===== config.mk =====
export PLATFORM = asap7
export DESIGN_NAME = uart_cmd_parser
export DESIGN_NICKNAME = d
export VERILOG_FILES = /design/src/rtl/uart_cmd_pkg.sv /design/src/rtl/uart_cmd_timer.sv /design/src/rtl/uart_cmd_parser.sv
export SDC_FILE = /design/constraint.sdc
export NUM_CORES = 1
export LEC_CHECK = 0
export BUFFER_PORTS_ARGS = -buffer_cell BUFx2_ASAP7_75t_R
export CAP_MARGIN = 20
export CORE_MARGIN = 1.5
export CORE_UTILIZATION = 45
export CORNER = BC
export CTS_BUF_LIST = BUFx16f_ASAP7_75t_R
export CTS_CLUSTER_DIAMETER = 20
export CTS_CLUSTER_SIZE = 16
export DETAILED_ROUTE_END_ITERATION = 10
export GPL_ROUTABILITY_DRIVEN = 0
export HOLD_SLACK_MARGIN = 12.0
export PLACE_DENSITY = 0.66
export SYNTH_ARGS = -nofsm -noshare
export SYNTH_HDL_FRONTEND = slang
export SYNTH_HIERARCHICAL = 1
export SYNTH_MINIMUM_KEEP_SIZE = 0
export SYNTH_SLANG_ARGS = --single-unit

===== constraint.sdc =====
# times in ps, capacitances in fF
create_clock -name clk -period 253 [get_ports clk]
set_input_delay 25.3 -clock clk [delete_from_list [all_inputs] [get_ports clk]]
set_output_delay 25.3 -clock clk [all_outputs]
set_load 2 [all_outputs]

===== src/rtl/uart_cmd_pkg.sv =====
// +----------------------------------------------------------------------------+
// | uart_cmd_pkg                                                               |
// | Shared states, ASCII constants and byte classifiers for the command parser |
// | Revision: 1.0                                                              |
// +----------------------------------------------------------------------------+
`default_nettype none
`timescale 1ns/1ps

package uart_cmd_pkg;

  typedef enum logic [2:0] {
    IDLE = 3'd0,
    CMD  = 3'd1,
    VAL0 = 3'd2,
    VAL1 = 3'd3,
    TERM = 3'd4
  } cmd_state_t;

  localparam logic [7:0] CHR_START = 8'h23;  // '#'
  localparam logic [7:0] CHR_CR    = 8'h0D;
  localparam logic [7:0] CHR_LF    = 8'h0A;
  localparam logic [7:0] CHR_T_MAX = 8'h54;  // 'T'
  localparam logic [7:0] CHR_T_MIN = 8'h74;  // 't'
  localparam logic [7:0] CHR_H_MAX = 8'h48;  // 'H'
  localparam logic [7:0] CHR_H_MIN = 8'h68;  // 'h'

  function automatic logic is_digit(input logic [7:0] b);
    return (b >= 8'h30) && (b <= 8'h39);
  endfunction

  function automatic logic is_cmd(input logic [7:0] b);
    return (b == CHR_T_MAX) || (b == CHR_T_MIN) ||
           (b == CHR_H_MAX) || (b == CHR_H_MIN);
  endfunction

endpackage

`default_nettype wire


===== src/rtl/uart_cmd_timer.sv =====
// +----------------------------------------------------------------------------+
// | uart_cmd_timer                                                             |
// | Inter-byte gap counter; pulses o_expire when the gap reaches the limit     |
// | Revision: 1.0                                                              |
// +----------------------------------------------------------------------------+
`default_nettype none
`timescale 1ns/1ps

module uart_cmd_timer #(
  parameter int TIMEOUT_CYCLES = 20000
) (
  input  logic clk,
  input  logic rst_n,
  input  logic i_clear,
  input  logic i_enable,
  output logic o_expire
);

  localparam int c_cnt_w = (TIMEOUT_CYCLES > 1) ? $clog2(TIMEOUT_CYCLES) : 1;
  localparam logic [c_cnt_w-1:0] c_last = c_cnt_w'(TIMEOUT_CYCLES - 1);

  logic [c_cnt_w-1:0] r_count;

  // A clear in the same cycle masks the expiry: an arriving byte wins.
  assign o_expire = i_enable && !i_clear && (r_count == c_last);

  always_ff @(posedge clk or negedge rst_n) begin
    if (!rst_n) begin
      r_count <= '0;
    end else if (i_clear || o_expire) begin
      r_count <= '0;
    end else if (i_enable) begin
      r_count <= r_count + c_cnt_w'(1);
    end
  end

endmodule

`default_nettype wire


===== src/rtl/uart_cmd_parser.sv =====
// +----------------------------------------------------------------------------+
// | uart_cmd_parser                                                            |
// | Extracts "#<cmd><d1><d0><CR|LF>" frames from the UART byte stream.         |
// | Optional inter-byte timeout enabled by defining UART_CMD_TIMEOUT_EN.       |
// | Revision: 1.0                                                              |
// +----------------------------------------------------------------------------+
`default_nettype none
`timescale 1ns/1ps

module uart_cmd_parser
  import uart_cmd_pkg::*;
#(
  parameter int TIMEOUT_CYCLES = 20000
) (
  input  logic       clk,
  input  logic       rst_n,
  input  logic [7:0] rx_byte,
  input  logic       rx_valid,
  output logic [7:0] chr_cmd,
  output logic [7:0] chr_val0,
  output logic [7:0] chr_val1,
  output logic       rx_msg_done,
  output logic       frame_err
);

  cmd_state_t r_state;
  logic [7:0] r_sh_cmd, r_sh_val0, r_sh_val1;
  logic [7:0] r_cmd, r_val0, r_val1;
  logic       r_msg_done, r_frame_err;
  logic       w_expire;

`ifdef UART_CMD_TIMEOUT_EN
  uart_cmd_timer #(
    .TIMEOUT_CYCLES(TIMEOUT_CYCLES)
  ) u_timer (
    .clk      (clk),
    .rst_n    (rst_n),
    .i_clear  (rx_valid || (r_state == IDLE)),
    .i_enable (r_state != IDLE),
    .o_expire (w_expire)
  );
`else
  logic w_unused_timeout;
  assign w_unused_timeout = (TIMEOUT_CYCLES == 0);
  assign w_expire         = 1'b0;
`endif

  always_ff @(posedge clk or negedge rst_n) begin
    if (!rst_n) begin
      r_state     <= IDLE;
      r_sh_cmd    <= 8'h00;
      r_sh_val0   <= 8'h00;
      r_sh_val1   <= 8'h00;
      r_cmd       <= 8'h00;
      r_val0      <= 8'h00;
      r_val1      <= 8'h00;
      r_msg_done  <= 1'b0;
      r_frame_err <= 1'b0;
    end else begin
      r_msg_done  <= 1'b0;
      r_frame_err <= 1'b0;
      if (rx_valid) begin
        if ((rx_byte == CHR_START) && (r_state != IDLE)) begin
          // Start marker inside a frame: report it and resynchronise.
          r_frame_err <= 1'b1;
          r_sh_cmd    <= 8'h00;
          r_sh_val0   <= 8'h00;
          r_sh_val1   <= 8'h00;
          r_state     <= CMD;
        end else begin
          case (r_state)
            IDLE: begin
              if (rx_byte == CHR_START) r_state <= CMD;
            end
            CMD: begin
              if (is_cmd(rx_byte)) begin
                r_sh_cmd <= rx_byte;
                r_state  <= VAL0;
              end else begin
                r_frame_err <= 1'b1;
                r_state     <= IDLE;
              end
            end
            VAL0: begin
              if (is_digit(rx_byte)) begin
                r_sh_val0 <= rx_byte;
                r_state   <= VAL1;
              end else begin
                r_frame_err <= 1'b1;
                r_state     <= IDLE;
              end
            end
            VAL1: begin
              if (is_digit(rx_byte)) begin
                r_sh_val1 <= rx_byte;
                r_state   <= TERM;
              end else begin
                r_frame_err <= 1'b1;
                r_state     <= IDLE;
              end
            end
            TERM: begin
              if ((rx_byte == CHR_CR) || (rx_byte == CHR_LF)) begin
                r_cmd      <= r_sh_cmd;
                r_val0     <= r_sh_val0;
                r_val1     <= r_sh_val1;
                r_msg_done <= 1'b1;
              end else begin
                r_frame_err <= 1'b1;
              end
              r_state <= IDLE;
            end
            default: r_state <= IDLE;
          endcase
        end
      end else if (w_expire) begin
        r_frame_err <= 1'b1;
        r_state     <= IDLE;
      end
    end
  end

  assign chr_cmd     = r_cmd;
  assign chr_val0    = r_val0;
  assign chr_val1    = r_val1;
  assign rx_msg_done = r_msg_done;
  assign frame_err   = r_frame_err;

endmodule

`default_nettype wire

==> results of run 1 <==
## worst max-delay path by stage
stage / depth (start not counted) / endpoint / start / slack, ps
after CTS: 6 / chr_val1[2] / r_state[0] / 51
after global routing: 6 / chr_val0[4] / r_state[0] / 38
after floorplan: 7 / chr_val0[0] / r_state[0] / 58
after global placement: 6 / chr_val0[4] / r_state[0] / 54
final: 6 / chr_val0[4] / r_state[0] / 43
after detailed placement: 6 / chr_val1[3] / r_state[0] / 53
## through the flow
step,worst slack [ps],cells
after floorplan,58.3,281
after global placement,53.5,376
after detailed placement,53.0,376
after CTS,50.7,386
after global routing,38.1,386
final,42.8,386
## synth_stat cells, types with 3 or more instances
master | count | area (um^2)
AND3x1 | 5 | 0.437
AND2x2 | 21 | 1.84
INVx1 | 46 | 2.01
AO21x1 | 8 | 0.700
DFFASRHQNx1 | 53 | 20.1
NAND2x1 | 13 | 1.14
BUFx3 | 3 | 0.262
OR4x1 | 3 | 0.306
OAI21x1 | 4 | 0.467
AOI21x1 | 23 | 2.68
AND4x2 | 3 | 0.350
OA21x2 | 13 | 1.33
NOR2x1 | 3 | 0.262
OR3x1 | 4 | 0.350
## layer usage
| layer | share of wire (%) | wire length, um | track usage [%] |
|---|---|---|---|
| M2 | 40 | 241 | 12.4 |
| M3 | 50 | 300 | 11.4 |
| M4 | 7.6 | 46 | 1.95 |
| M5 | 2.6 | 16 | 1.53 |
| M6 | 0 | 0 | 0 |
| M7 | 0 | 0 | 0 |
## state kept, by name (all words and copies together), names as in the netlist
name / count
chr_cmd: 8
r_sh_cmd: 8
r_sh_val1: 8
frame_err: 1
rx_msg_done: 1
chr_val0: 8
chr_val1: 8
r_sh_val0: 8
r_state: 3
## where the power goes
group	leakage, nW	switching, mW	internal [mW]
Combinational	16.8	0.0463	0.0321
Sequential	6.49	0.0143	0.286
Clock	1.73	0.117	0.184
## timing repair
item,CTS,global route
endpoints found under the setup margin,0,0
hold endpoints to repair,2,0
hold buffers,2,0
## logic make-up (layout without fill, tap and decap cells)
kind of cell,count (synthesis),after routing,share of synthesized area (%)
buffers and inverters,55,96,8.22
AOI/OAI and AO/OA,61,61,20.0
DFF,53,53,55.5
and+or+nand+nor,59,59,16.2
other,1,53,0.121
## worst max-delay path: stages, from the launching register on
cell and delay (ps):
DFFASRHQNx1 52, INVx1 22, OR4x1 32, OR3x1 23
BUFx6f 22, AND2x2 24, AOI21x1 8
## final cells by class
cell class              instances  share of cell area [%]
inverters                      48                    4.93
tie cells                      53                    5.23
clock inverters                 3                   0.395
repair buffers                 40                    6.78
well taps                      64                    4.21
multi-input cells             120                    29.5
flip-flops and latches         53                    45.3
clock buffers                   5                    3.62
==> flow_summary.json, run 1 <==
{
  "synthArstFlopShare_pct": 100,
  "mostFrequentLayoutCells": "DFFASRHQNx1 (53), TIEHIx1 (53), INVx1 (48)",
  "placed_cell_area_um2": 42.4,
  "setup_tns_ps": 0,
  "synth_warnings": 32,
  "clock_path_buffers": 2,
  "synth-main-ff-cell": "DFFASRHQNx1",
  "min_path_type": "input port to register",
  "routed_wl_um": 605,
  "netlist_instances": 229,
  "arrival_ps": 227,
  "yosysUniqueCellTypes": 32,
  "holdPathEnd": "r_sh_val0[0]",
  "cp_data_required_time_ps": 270,
  "postCtsSetupBuffers": 0,
  "clkSlewWorstSetupHoldPaths_ps": 11,
  "status": "finished clean",
  "final_hold_viol_count": 0,
  "grt_pass1_wl_mm": 1.02,
  "ys_seq_area_share_pct": 55.5,
  "r2r_start": "r_state[0]",
  "ff_latch_area_um2": 20.1,
  "cts_buffers": 5,
  "power.leakage_nw": 25.0,
  "num_rows": 32,
  "ys_ff_latch": 53,
  "track_usage_pct": 5.59,
  "drive_above_1_share_pct": 31.1,
  "drt_iter0_drc": 76,
  "crit_path_start_kind": "register",
  "final_area_um2": 44.3,
  "grt_setup_unrepaired": "false",
  "period_share_pct": 83.1,
  "hpwl_um": 435,
  "start_util_pct": 47.0,
  "fmax_ghz": 4.76,
  "r2r_slack_ps": 43,
  "tightestPinTransition_ps": 187,
  "portBuffers": 36,
  "finalPower_mw": 0.680,
  "reg2reg_to": "chr_val0[4]",
  "reg2regPathDepth": 6,
  "cts_sinks": 53,
  "post_cts_resize_count": 0,
  "multi_input_area_um2": 13.1,
  "clock_latency_ps": 32,
  "drv_cap": 0,
  "cts-htree-levels": 2,
  "viasPerCell": 5.82,
  "die_h_um": 12.0,
  "drc": 0,
  "peakVddDrop_v": 0.00426,
  "syn_area_um2": 36.2,
  "ant_nets": 0,
  "antenna_cells": 0,
  "slew_violations": 0,
  "root_buffer": "BUFx16f",
  "p_per_area_nw_per_um2": 15300,
  "skew_ps": 1.60,
  "fin_util_pct": 57.6,
  "grt.overflow.total": 0,
  "core_area_um2": 77.0,
  "setup_viol": 0,
  "holdWs_ps": 13.1,
  "nets": 332,
  "period_needed_ps": 210,
  "avgSynthCellArea_um2": 0.158,
  "wl_per_cell_um": 1.57,
  "worstSetupEndpointType": "register",
  "hold_depth": 2,
  "dieWidth_um": 12.0,
  "fillers": 424,
  "grt_pass1_vias": 2169,
  "slew_headroom_pct": 41.7,
  "area_delta_synth_final_pct": 22.5,
  "grt_max_degree": 54,
  "dieArea_um2": 143,
  "cts_tree": "done",
  "dr_total_vias": 2245,
  "crit_fanout": 35,
  "crit_type": "register to register",
  "drtPass1Iterations": 2,
  "ioPinCount": 37,
  "min_from": "rx_byte[0]"
}
Note: power is estimated with default switching activity, not from simulation.
==> run 2, diff against run 1 <==
ABC_AREA = 1   (was default)
clock period = 220 ps   (was 253 ps; I/O delays follow)
==> run 2 against run 1 <==
Flip-flop and latch count is the same; first-iteration DRC count shrank 34%; cell count grew 17%; synthesized cell count grew 27%; clock skew grew 0.47 ps; sequential share of layout area shrank 4.5 points; synthesized area grew 14%; largest power group unchanged; hold slack gained 2.0 ps; global-route usage shrank 0.63 points; final area grew 11%.
==> flow_summary.json, run 2 <==
{
  "status": "finished clean",
  "post_cts_resize_count": 0,
  "netlist_instances": 291,
  "crit_fanout": 19,
  "period_needed_ps": 201,
  "holdPathEnd": "frame_err",
  "cts_sinks": 53,
  "synth_top_area_cell": "DFFASRHQNx1",
  "grt_pass1_vias": 2295,
  "ys_top_cells_by_area": "DFFASRHQNx1 (49%), OAI21x1 (12%), NAND2x1 (11%)",
  "grtUsagem3_pct": 9.84,
  "routed_wl_um": 608,
  "arrival_ps": 217,
  "grt_pass1_wl_mm": 1.06,
  "drtPass1Iterations": 4,
  "clock_path_buffers": 2,
  "wl_per_cell_um": 1.35,
  "hold_depth": 3,
  "reg2reg_to": "chr_val1[4]",
  "netlist.area_leader.share_pct": 48.5,
  "final_hold_viol_count": 0,
  "viasPerCell": 5.26,
  "fmax_ghz": 4.99,
  "portBuffers": 36,
  "finalPower_mw": 0.894,
  "postCtsSetupBuffers": 0,
  "yosysUniqueCellTypes": 24,
  "drc": 0,
  "core_area_um2": 90.3,
  "mostFrequentLayoutCells": "INVx1 (62), DFFASRHQNx1 (53), TIEHIx1 (53)",
  "crit_type": "register to register",
  "start_util_pct": 45.9,
  "ioPinCount": 37,
  "setup_tns_ps": 0,
  "period_share_pct": 91.2,
  "r2r_start": "r_state[2]",
  "wl_m3_um": 298,
  "max_stage_delay_ps": 54,
  "r2r_slack_ps": 19,
  "ant_nets": 0,
  "syn_area_um2": 41.4,
  "skew_ps": 2.07,
  "area_delta_synth_final_pct": 18.7,
  "critPathTopFamily": "simple AND/OR/NAND/NOR gates",
  "num_rows": 35,
  "p_per_area_nw_per_um2": 18200,
  "critical_path.cell_chain": "INVx1, AND4x1, NAND2x1, NOR2x2, BUFx3, NAND2x1, OAI21x1",
  "drv_cap": 0,
  "cts_buffers": 5,
  "clkSlewWorstSetupHoldPaths_ps": 10,
  "holdWs_ps": 15.1,
  "synth_warnings": 32,
  "hpwl_um": 484,
  "cp_data_required_time_ps": 237,
  "dieWidth_um": 12.6,
  "track_usage_pct": 4.96,
  "setup_viol": 0,
  "dr_total_vias": 2372,
  "worstSetupEndpointType": "register",
  "layout_commonest_cell": "INVx1",
  "slew_headroom_pct": 47.8,
  "holdBufCountCts": 0,
  "drive_above_1_share_pct": 17.3,
  "dp.cells": 443,
  "ys_ff_latch": 53,
  "cts-htree-levels": 2,
  "min_from": "rx_valid",
  "grt_max_degree": 54,
  "grt.overflow.total": 0,
  "synthArstFlopShare_pct": 100,
  "wl_m4_um": 38,
  "path_common_cell": "NAND2x1",
  "yosysMostFrequentCell": "INVx1",
  "wl_m2_um": 249,
  "peakVddDrop_v": 0.00744,
  "use_m2_pct": 11.3,
  "die_h_um": 12.6,
  "synth-main-ff-cell": "DFFASRHQNx1",
  "nets": 391,
  "ys_top_cells_by_count": "INVx1 (62), DFFASRHQNx1 (53), NAND2x1 (52), OAI21x1 (43), NOR2x1 (30)",
  "grt_setup_unrepaired": "false",
  "ys_seq_area_share_pct": 48.5,
  "cts_tree": "done",
  "reg2regPathDepth": 7,
  "avgSynthCellArea_um2": 0.142,
  "use_m4_pct": 1.52,
  "power.leakage_nw": 28.9,
  "tightestPinTransition_ps": 167,
  "path_buf_inv": 2,
  "cp_slowest_cell": "DFFASRHQNx1",
  "antenna_cells": 0,
  "root_buffer": "BUFx16f",
  "slew_violations": 0,
  "dieArea_um2": 159,
  "min_path_type": "input port to register",
  "clock_latency_ps": 32,
  "fin_cells": 451,
  "drt_iter0_drc": 50,
  "gr-max-usage-layer": "M2",
  "crit_path_start_kind": "register"
}
run 2: changes by cell type after synthesis, sizes merged, moves of 5 or more:
cell and delta:
OAI21 +39, OR3 -5, INV +18, AND2 -19, NAND2 +41, AOI21 -19, NAND3 +11, OA21 -11
BUF +5, NOR2 +28
run 2: how the worst max path moves through the flow:
stage / slack [ps] / endpoint / from / depth (start not counted)
global placement: 24 / chr_val1[3] / rx_byte[2] / 10
global route: 15 / chr_val1[5] / r_state[2] / 7
floorplan: 41 / r_sh_cmd[6] / r_state[1] / 7
finish: 19 / chr_val1[4] / r_state[2] / 7
detailed placement: 22 / chr_val1[5] / rx_byte[2] / 10
CTS: 23 / chr_val1[5] / r_state[2] / 7
run 2: through the flow:
step           setup slack [ps]  utilization, %  area [um^2]
2_1_floorplan              40.6               -         43.7
3_3_place_gp               24.1            52.4         47.3
3_5_place_dp               21.8            52.4         47.3
4_1_cts                    22.5            54.4         49.1
5_1_grt                    15.5            54.4         49.1
6_report                   19.5            54.4         49.1
run 2: power breakdown:
part | internal, mW | switching [mW]
combinational | 0.0521 | 0.109
sequential | 0.357 | 0.0230
clock | 0.214 | 0.139
total | 0.623 | 0.271
run 2: logic make-up (layout without fill, tap and decap cells):
family / Yosys count / in the layout / synth area share [%]
flip-flops: 53 / 53 / 48.5
AO/OA/AOI/OAI: 53 / 53 / 14.6
buffers and inverters: 78 / 116 / 10.9
other: 1 / 53 / 0.106
AND/OR/NAND/NOR: 106 / 106 / 25.9
run 2: worst reg2reg max path, stage by stage, from the launching register on:
cell and delay [ps]:
DFFASRHQNx1 54, INVx1 21, AND4x1 30, NAND2x1 11, NOR2x2 10, BUFx3 30
NAND2x1 20, OAI21x1 7
run 2: cell type report:
cell class	instances	area, um^2
Fill cell	487	41.2
Sequential cell	53	20.1
Multi-Input combinational cell	159	16.8
Timing Repair Buffer	42	3.15
Inverter	66	2.96
Tie cell	53	2.32
Tap cell	70	2.04
Clock buffer	5	1.60
Clock inverter	3	0.219
run 2: metal layers:
layer / share of wire, % / vias up
M3: 49 / 86
M5: 3.5 / 0
M7: 0 / -
M6: 0 / 0
M1: - / 987
M2: 41 / 1277
M4: 6.3 / 22
==> run 3, diff against run 2 <==
CORE_MARGIN = default   (was 1.5)
==> run 3 against run 2 <==
Critical path depth is 1 lower; maximum frequency up 3.6%; routed wire length down 3.8%; first-iteration DRC count increased by 20%; power hardly changed.
==> flow_summary.json, run 3 (synthesized netlist as in run 2, its figures left out) <==
{
  "status": "finished clean",
  "grt_pass1_vias": 2186,
  "cts_buffers": 5,
  "critical_path.cell_chain": "INVx1, NOR2x1, NOR3x1, AOI21x1, NOR2x1, NOR2x1",
  "holdBufCountCts": 0,
  "power.leakage_nw": 29.0,
  "ioPinCount": 37,
  "wl_m2_um": 239,
  "gr-max-usage-layer": "M2",
  "dp_slack_ps": 28.3,
  "clock_latency_ps": 32,
  "final_hold_viol_count": 0,
  "path_common_cell": "NOR2x1",
  "die_h_um": 11.6,
  "fin_cells": 451,
  "dieWidth_um": 11.6,
  "holdPathEnd": "frame_err",
  "hpwl_um": 461,
  "postCtsSetupBuffers": 0,
  "start_util_pct": 45.9,
  "setup_ws_ps": 26.5,
  "cp_data_required_time_ps": 237,
  "holdWs_ps": 13.3,
  "period_needed_ps": 194,
  "grt_pass1_wl_um": 996,
  "grt_setup_unrepaired": "false",
  "r2r_start": "r_state[2]",
  "ant_nets": 0,
  "tightestPinTransition_ps": 177,
  "peakVddDrop_v": 0.00547,
  "cts_sinks": 53,
  "track_usage_pct": 5.64,
  "r2r_slack_ps": 26,
  "num_rows": 35,
  "drt_iter0_drc": 60,
  "slew_headroom_pct": 44.8,
  "core_area_um2": 90.3,
  "setup_tns_ps": 0,
  "min_from": "rx_valid",
  "hold_depth": 3,
  "grtUsagem3_pct": 10.8,
  "fin_util_pct": 54.5,
  "wl_per_cell_um": 1.30,
  "antenna_cells": 0,
  "crit_fanout": 5,
  "dieArea_um2": 134,
  "wl_m4_um": 31,
  "grt.overflow.total": 0,
  "viasPerCell": 5.26,
  "use_m2_pct": 12.9,
  "portBuffers": 36,
  "cts-htree-levels": 2,
  "nets": 391,
  "dr_total_vias": 2372,
  "clock_path_buffers": 2,
  "drive_above_1_share_pct": 17.3,
  "routed_wl_um": 585,
  "fmax_ghz": 5.17,
  "layout_commonest_cell": "INVx1",
  "cp_slowest_cell": "DFFASRHQNx1",
  "grt_max_degree": 54,
  "drv_cap": 0,
  "mostFrequentLayoutCells": "INVx1 (62), DFFASRHQNx1 (53), TIEHIx1 (53)",
  "cts_tree": "done",
  "arrival_ps": 211,
  "reg2reg_to": "r_sh_cmd[1]",
  "min_path_type": "input port to register",
  "max_stage_delay_ps": 54,
  "worstSetupEndpointType": "register",
  "reg2regPathDepth": 6,
  "setup_viol": 0,
  "post_cts_resize_count": 0,
  "crit_type": "register to register",
  "drc": 0,
  "slew_violations": 0,
  "dp.cells": 443,
  "root_buffer": "BUFx16f",
  "area_delta_synth_final_pct": 18.8,
  "period_share_pct": 88.0,
  "p_per_area_nw_per_um2": 18200,
  "drtPass1Iterations": 3,
  "clkSlewWorstSetupHoldPaths_ps": 10,
  "wl_m3_um": 285,
  "crit_path_start_kind": "register",
  "use_m4_pct": 1.71,
  "skew_ps": 2.27
}
## run 3: layout make-up
cell class	instances	area (um^2)
fillers	507	41.1
flip-flops and latches	53	20.1
multi-input cells	159	16.8
repair buffers	42	3.21
inverters	66	2.96
tie cells	53	2.32
well taps	70	2.04
clock buffers	5	1.60
clock inverters	3	0.219
## run 3: per-stage QoR
step	total power, mW	area, um^2
floorplan	0.525	43.7
global placement	0.547	47.4
detailed placement	0.548	47.4
CTS	0.900	49.2
global route	0.920	49.2
finish	0.895	49.2
## run 3: worst max path at each step
stage | startpoint | slack, ps | cells after the start | end
floorplan | r_state[1] | 41 | 7 | r_sh_cmd[6]
global placement | r_state[2] | 30 | 6 | r_sh_cmd[1]
detailed placement | rx_byte[3] | 28 | 7 | r_sh_val1[3]
CTS | r_state[2] | 25 | 6 | r_sh_cmd[7]
global route | r_state[2] | 21 | 6 | r_sh_cmd[1]
finish | r_state[2] | 26 | 6 | r_sh_cmd[1]
## run 3: per-layer routing
metal / vias up / part of all wire [%]
M7: - / 0
M6: 0 / 0
M5: 0 / 5.0
M4: 23 / 5.3
M3: 65 / 49
M2: 1297 / 41
M1: 987 / -
## run 3: worst max-delay path, delay by kind of cell (launching register included)
| family | cells | cell delay (ps) |
|---|---|---|
| simple gates | 4 | 73 |
| compound gates | 1 | 30 |
| flops | 1 | 54 |
| buf+inv | 1 | 19 |
## run 3: power by group
group	internal [mW]	total, mW	switching, mW
Clock	0.214	0.354	0.140
Combinational	0.0521	0.160	0.108
Sequential	0.357	0.381	0.0232
Total	0.623	0.895	0.272
